[src/rtl/emotion_update_scheduler.sv]
// Tick-paced round-robin scheduler that applies +/-1 updates to one shared, saturating level register.
// Optional feature: define LEVEL_DECAY_EN so that a tick with no requests decays the level by one.
module emotion_update_scheduler #(
    parameter int                 WIDTH       = 8,
    parameter int                 TICK_DIV    = 16,
    parameter logic [WIDTH-1:0]   RESET_LEVEL = WIDTH'(8'h80)
) (
    input  logic             clk,
    input  logic             rst,
    input  logic [3:0]       req,
    input  logic [3:0]       dir,
    output logic [3:0]       grant,
    output logic [WIDTH-1:0] level,
    output logic [1:0]       indicator,
    output logic             sat
);

    localparam logic [7:0] TICK_LAST = 8'(TICK_DIV - 1);

    typedef enum logic {IDLE, APPLY} state_t;

    state_t           state_q, state_d;
    logic [7:0]       cnt_q, cnt_d;
    logic [1:0]       ptr_q, ptr_d;
    logic [1:0]       win_q, win_d;
    logic             dir_q, dir_d;
    logic             decay_q, decay_d;
    logic [WIDTH-1:0] level_q, level_d;

    logic             tick;
    logic             rr_hit;
    logic [1:0]       rr_idx;
    logic [1:0]       cand;
    logic [WIDTH:0]   step_res;

    // Returns {clipped, next_level} for a single +/-1 step that saturates at both ends.
    function automatic logic [WIDTH:0] sat_step(input logic [WIDTH-1:0] lvl, input logic up);
        if (up) begin
            if (&lvl) return {1'b1, lvl};
            return {1'b0, lvl + WIDTH'(1)};
        end
        if (lvl == '0) return {1'b1, lvl};
        return {1'b0, lvl - WIDTH'(1)};
    endfunction

    assign tick = (cnt_q == TICK_LAST);

    always_comb begin
        rr_hit = 1'b0;
        rr_idx = ptr_q;
        cand   = ptr_q;
        for (int k = 1; k <= 4; k++) begin
            cand = ptr_q + 2'(k);
            if (!rr_hit && req[cand]) begin
                rr_hit = 1'b1;
                rr_idx = cand;
            end
        end
    end

    always_comb begin
        state_d  = state_q;
        cnt_d    = tick ? 8'd0 : cnt_q + 8'd1;
        ptr_d    = ptr_q;
        win_d    = win_q;
        dir_d    = dir_q;
        decay_d  = decay_q;
        level_d  = level_q;
        grant    = 4'b0000;
        sat      = 1'b0;
        step_res = sat_step(level_q, dir_q);
        case (state_q)
            IDLE: begin
                if (tick) begin
                    if (rr_hit) begin
                        win_d   = rr_idx;
                        dir_d   = dir[rr_idx];
                        decay_d = 1'b0;
                        state_d = APPLY;
                    end else begin
`ifdef LEVEL_DECAY_EN
                        decay_d = 1'b1;
                        state_d = APPLY;
`else
                        decay_d = 1'b0;
`endif
                    end
                end
            end
            APPLY: begin
                state_d = IDLE;
                if (decay_q) begin
                    // Decay is silent: no grant, no clip flag, arbitration pointer untouched.
                    level_d = (level_q == '0) ? level_q : level_q - WIDTH'(1);
                end else begin
                    level_d     = step_res[WIDTH-1:0];
                    grant[win_q] = 1'b1;
                    sat         = step_res[WIDTH];
                    ptr_d       = win_q;
                end
            end
            default: state_d = IDLE;
        endcase
        // Reset landing on the APPLY cycle must suppress the acknowledge as well as the update.
        if (rst) begin
            grant = 4'b0000;
            sat   = 1'b0;
        end
    end

    always_ff @(posedge clk) begin
        if (rst) begin
            state_q <= IDLE;
            cnt_q   <= 8'd0;
            ptr_q   <= 2'd3;
            decay_q <= 1'b0;
            level_q <= RESET_LEVEL;
        end else begin
            state_q <= state_d;
            cnt_q   <= cnt_d;
            ptr_q   <= ptr_d;
            decay_q <= decay_d;
            level_q <= level_d;
        end
    end

    always_ff @(posedge clk) begin
        win_q <= win_d;
        dir_q <= dir_d;
    end

    assign level     = level_q;
    assign indicator = level_q[WIDTH-1 -: 2];

endmodule
[config.mk]
export PLATFORM = ihp-sg13g2
export DESIGN_NAME = emotion_update_scheduler
export DESIGN_NICKNAME = d
export VERILOG_FILES = /design/src/rtl/emotion_update_scheduler.sv
export SDC_FILE = /design/constraint.sdc
export NUM_CORES = 1
export LEC_CHECK = 0
export BUFFER_PORTS_ARGS = -buffer_cell sg13g2_buf_2
export CAP_MARGIN = 30
export CELL_PAD_IN_SITES_DETAIL_PLACEMENT = 0
export CELL_PAD_IN_SITES_GLOBAL_PLACEMENT = 1
export CORE_ASPECT_RATIO = 0.9
export CORE_MARGIN = 17
export CORE_UTILIZATION = 40
export DETAILED_ROUTE_END_ITERATION = 12
export PLACE_DENSITY = 0.84
export SLEW_MARGIN = 10
export SYNTH_ARGS = -nofsm -noshare
export SYNTH_HDL_FRONTEND = slang
export SYNTH_SLANG_ARGS = --single-unit
[constraint.sdc]
create_clock -name clk -period 1.1 [get_ports clk]
set_clock_uncertainty 0.05 [all_clocks]
set_input_delay 0.165 -clock clk [delete_from_list [all_inputs] [get_ports clk]]
set_output_delay 0.165 -clock clk [all_outputs]
set_load 0.01 [all_outputs]
### Yosys cells after proc, flatten, opt, wreduce, memory -nomap -nowiden

Cells that the tools add are included.

* flip-flop bits (word level): 22

* add/sub/neg operators: 6
* magnitude comparators: 7
* eq/ne operators: 2
* mux-type cells: 38
* bitwise operators: 1
* reductions and logical operators: 12

Operators by type and width (number)
* 2-to-1 mux 9 bit: 6
* 2-to-1 mux 1 bit: 19
* less-than comparator 2 x 3 -> 1 bit, second input constant: 6
* adder 8 x 1 -> 8 bit, second input constant: 2
* binary-select mux 1 bit (select 2 bit): 5
* equality test 8 x 4 -> 1 bit, second input constant: 1
* logical NOT 8 bit: 1
* 2-to-1 mux 2 bit: 4
* 2-to-1 mux 4 bit: 2
* AND reduction 8 bit: 1
* subtractor 8 x 1 -> 8 bit, second input constant: 1
* adder 2 bit, second input constant: 2
* logical AND 1 bit: 4
* logical NOT 1 bit: 3
* != test 3 bit, second input constant: 1
* AND reduction 3 bit: 1
* adder 2 x 1 -> 2 bit, second input constant: 1
* demux 1 bit (select 2 bit): 1
* >= comparator 2 x 1 -> 1 bit, second input constant: 1
* case mux 1 bit (2 select lines): 1
* AND reduction 2 bit: 1
* OR reduction 2 bit: 1
* NOT 1 bit: 1

### Depth between registers and ports, before layout

* depth in word-level cells: 16
* depth in mapped cells: 6
* gate-level depth less buffers: 5

### Worst setup path after synthesis

OpenSTA, ideal clock, no wires.

* kind: register to register
* from: reg level_q[2], in the netlist level[2]
* to: reg level_q[5], in the netlist level[5]
* library setup time: 0.124 ns
* arrival time: 0.924 ns
* required time: 0.926 ns
* path slack: 0.002 ns
* cell stages (with the launch flop): 6
* path buffers: 0
* path through: dfrbpq_1 > nand3_1 > nor4_2 > nor3_2 > nand2b_1 > a21oi_2

* word-level cells in the longest chain between the ends: 8
* elaborated cells between the ends (all ways): 15
* those cells by class: add/sub: 2; eq/ne: 1; mux: 9; reduce/logical: 3

RTL lines
* start, declared: line 28 `logic [WIDTH-1:0] level_q, level_d;`
* start signal, assigned: line 123 `level_q <= level_d;`
* parallel branches: the longest is 8 deep, another holds adder 8 x 1 -> 8 bit

Several ways; the timed one is not identified. The select of a mux whose other input is x is not followed.
A chain may end at the register's enable or synchronous reset.

### Worst setup path in the final report

* from: reg level_q[3], in the netlist level[3]
* to: out sat

* word-level cells in the longest chain between the ends: 10
* elaborated cells between the ends (all ways): 13
* those cells by class: mux: 11; reduce/logical: 2

RTL lines
* AND reduction 8 bit: line 39 `if (&lvl) return {1'b1, lvl};`
* 2-to-1 mux 1 bit: line 39
* 2-to-1 mux 1 bit: line 38 `if (up) begin`
* 2-to-1 mux 9 bit: line 40 `return {1'b0, lvl + WIDTH'(1)};`
* 2-to-1 mux 9 bit: line 38
* 2-to-1 mux 9 bit: line 42 `if (lvl == '0) return {1'b1, lvl};`
* 2-to-1 mux 9 bit: line 43 `return {1'b0, lvl - WIDTH'(1)};`
* 2-to-1 mux 9 bit *: line 42
* 2-to-1 mux 1 bit *: line 72 `case (state_q)`
* 2-to-1 mux 1 bit *: line 105 `if (rst) begin`
* end, declared: line 15 `output logic sat`

Every way passes the cells marked *; elsewhere a longest branch is shown, timed or not. The select of a mux whose other input is x is not followed.

==> results.md <==
- Longest Clk Path Bufs: 2
- Max-slew headroom at the worst pin: between 90% and 100%
- Total gr overflow: 0
- Chip width: 118.7 um
- Initial antenna violation count: 0
- Clock transition at the registers of the reported paths: 0.05 ns
- Post-layout util: 57.05%
- TritonRoute pass-1 iters: 4
- # DRC: 0
- Yosys warning total: 1
- CTS sink cnt: 22
- Max-fanout violation count: 0
- Worst-Skew Late Latency: 0.20 ns
- Worst EP arrival: 0.97 ns
- RSZ-0062 raised after global routing: yes
- # setup viols final: 5
- Number of top-level pins: 25
- Largest area contributor in the netlist: dfrbpq_1
- CTS tree: built
- Cell with the most instances after synthesis: dfrbpq_1
- Fraction of layout cells with a size suffix above 1: 27.48%
- Critical Path Sink Type: output pin
- Post-synthesis sequential element count: 22
- Final HPWL DP: about 3.7 mm
- CP max FO: 5
- Area share of the largest cell type after synthesis: 41.75%
- Pwr Density: around 430 mW/mm^2
- NumNets Final: 272
- Outcome: complete, but fails checks
- DRT iter0 DRCs: about 110
- Kind of critical path: flop to output pin
- Largest net degree at the start of global routing: 9
- Top FF cell, synth: dfrbpq_1
- Leak: 0.1791 uW
- # rows: 19
- Post-synthesis cell type count: 33
- Worst Max-Slew Pin Slew: between 0.2 and 0.25 ns
- Hold Slack: ~0.23 ns
- Worst hold path type: primary input to flop
- Die height: between 100 and 150 um
- Antenna diodes: 0
- Post-synthesis instance total: about 170
- Fin crit period: 1.181 ns
- Tap cells: 0
- Routed len/inst: 20.30 um
- Antenna-violating nets left: 0
- DR vias: about 1,500
- Starting Density: 42.80%
- Total CTS buffers: 5
- Fin crit share: 107.4%
- Vias in the first global route: 1,423
- Synthesized area per cell: roughly 15 um^2
- RePlAce Congestion: 0.4355
- Final hold violations: 0
- Die ar.: between 0.01 and 0.015 mm^2
- Sequential cell area fraction in the yosys report: between 40% and 50%
- Root buffer cell: buf_4
- Area contributors post-synth: dfrbpq_1, nor3_1, a21oi_1
- Gr usage total: 5.738%
- Vias per inst: 5.538
- DP Worst Slack: -0.04005 ns
- Setup crit start kind: flop
- Slew Limit Fails: 0
- F_max: 0.8466 GHz
- Failing checks: negative setup slack
- Layout area overhead: 33.31%
- Final worst slack: -0.08123 ns
- Core ar.: 0.006033 mm^2
- Port bufs: 24
- DRT Wirelength: between 5 and 6 mm
- Top post-synthesis cells by count: dfrbpq_1, nor2_1, nor3_1
- Worst Path Required: 0.88 ns
- First-pass GRT wire length: approximately 8.5 mm
- Netlist Area Pre-Place: 0.002582 mm^2
- Htree depth: 2
- Cts hold-fix bufs: 0
- Worst VDD drop: 5996 uV
- Max-cap violations: 0
## routing by layer
metal | global-route usage (%) | wire length, um
Metal4 | 0.1791 | 259
Metal5 | 0 | 0
Metal3 | 7.610 | 1917
Metal2 | 16.23 | 3140
## worst max-delay path: stages, from the launching register on
cell and delay, ns:
dfrbpq_2 0.21, nand3_1 0.17, nor4_2 0.15, nor2_1 0.06, nor2_1 0.08, buf_2 0.10
## sequential cells by signal (all words and copies together) (netlist names)
register and count:
level 8, dir_q 1, win_q 2, cnt_q 8, ptr_q 2, state_q 1
## worst paths after layout
path	from	endpoint	slack, ns	depth (start not counted)
max	level[3]	sat	-0.08	5
min	rst	state_q	0.23	3
max reg2reg	level[3]	level[4]	-0.08	7
min reg2reg	cnt_q[7]	cnt_q[7]	0.29	2
## through the flow
stage | power, uW | cells | area (um^2) | TNS, ns
finish | 1495 | 262 | 3442 | -0.2871
global route | 1555 | 262 | 3442 | -0.9055
CTS | 1509 | 255 | 3268 | -0.06093
detailed placement | 1147 | 233 | 3041 | -0.04700
global placement | 1144 | 233 | 3041 | 0
floorplan | 1121 | 188 | 2734 | 0
## layout make-up
type / count / area, um^2
Fill cell: 338 / 2591
Timing Repair Buffer: 77 / 642.3
Clock inverter: 2 / 10.89
Clock buffer: 5 / 72.58
Tie cell: 22 / 159.7
Inverter: 10 / 54.43
Multi-Input combinational cell: 124 / 1404
Sequential cell: 22 / 1098
## cell usage in the layout (no fill, tap or decap), types with 3 or more instances in the layout
cell | Yosys | routed
dfrbpq_2 | 0 | 11
nand2_1 | 9 | 8
nor3_2 | 1 | 7
or2_1 | 4 | 4
tiehi | 1 | 22
nor4_2 | 3 | 5
buf_1 | 5 | 42
nor2_2 | 0 | 3
nand2b_1 | 5 | 4
xor2_1 | 4 | 4
buf_4 | 2 | 6
nand3_1 | 5 | 5
a22oi_1 | 4 | 4
xnor2_1 | 4 | 4
o21ai_1 | 12 | 12
a21oi_2 | 1 | 3
a21oi_1 | 14 | 12
and3_1 | 4 | 4
buf_2 | 0 | 33
mux2_1 | 3 | 3
inv_1 | 10 | 12
nor3_1 | 16 | 10
dfrbpq_1 | 22 | 11
nor2_1 | 17 | 14
## report_power, final
group / switching [uW] / internal, uW
logic: 37.5 / 28.8
registers: 2.85 / 1070
clock network: 181 / 173
## repair_timing
item / in CTS / in global routing
setup buffers: 16 / 11
resized for setup: 14 / 25
endpoints found under the setup margin: 10 / 16
pin swaps: 12 / 13
## cell families (layout without fill, tap and decap cells)
kind of cell / after synthesis / in the layout / synth area share [%]
other cells: 1 / 22 / 0.2811
xor+xnor: 8 / 8 / 4.498
compound gates: 35 / 35 / 13.49
flops: 22 / 22 / 41.75
buf+inv: 20 / 94 / 7.379
simple gates: 77 / 77 / 29.02
mux: 4 / 4 / 3.584
Power figures use the tool's default switching activity.
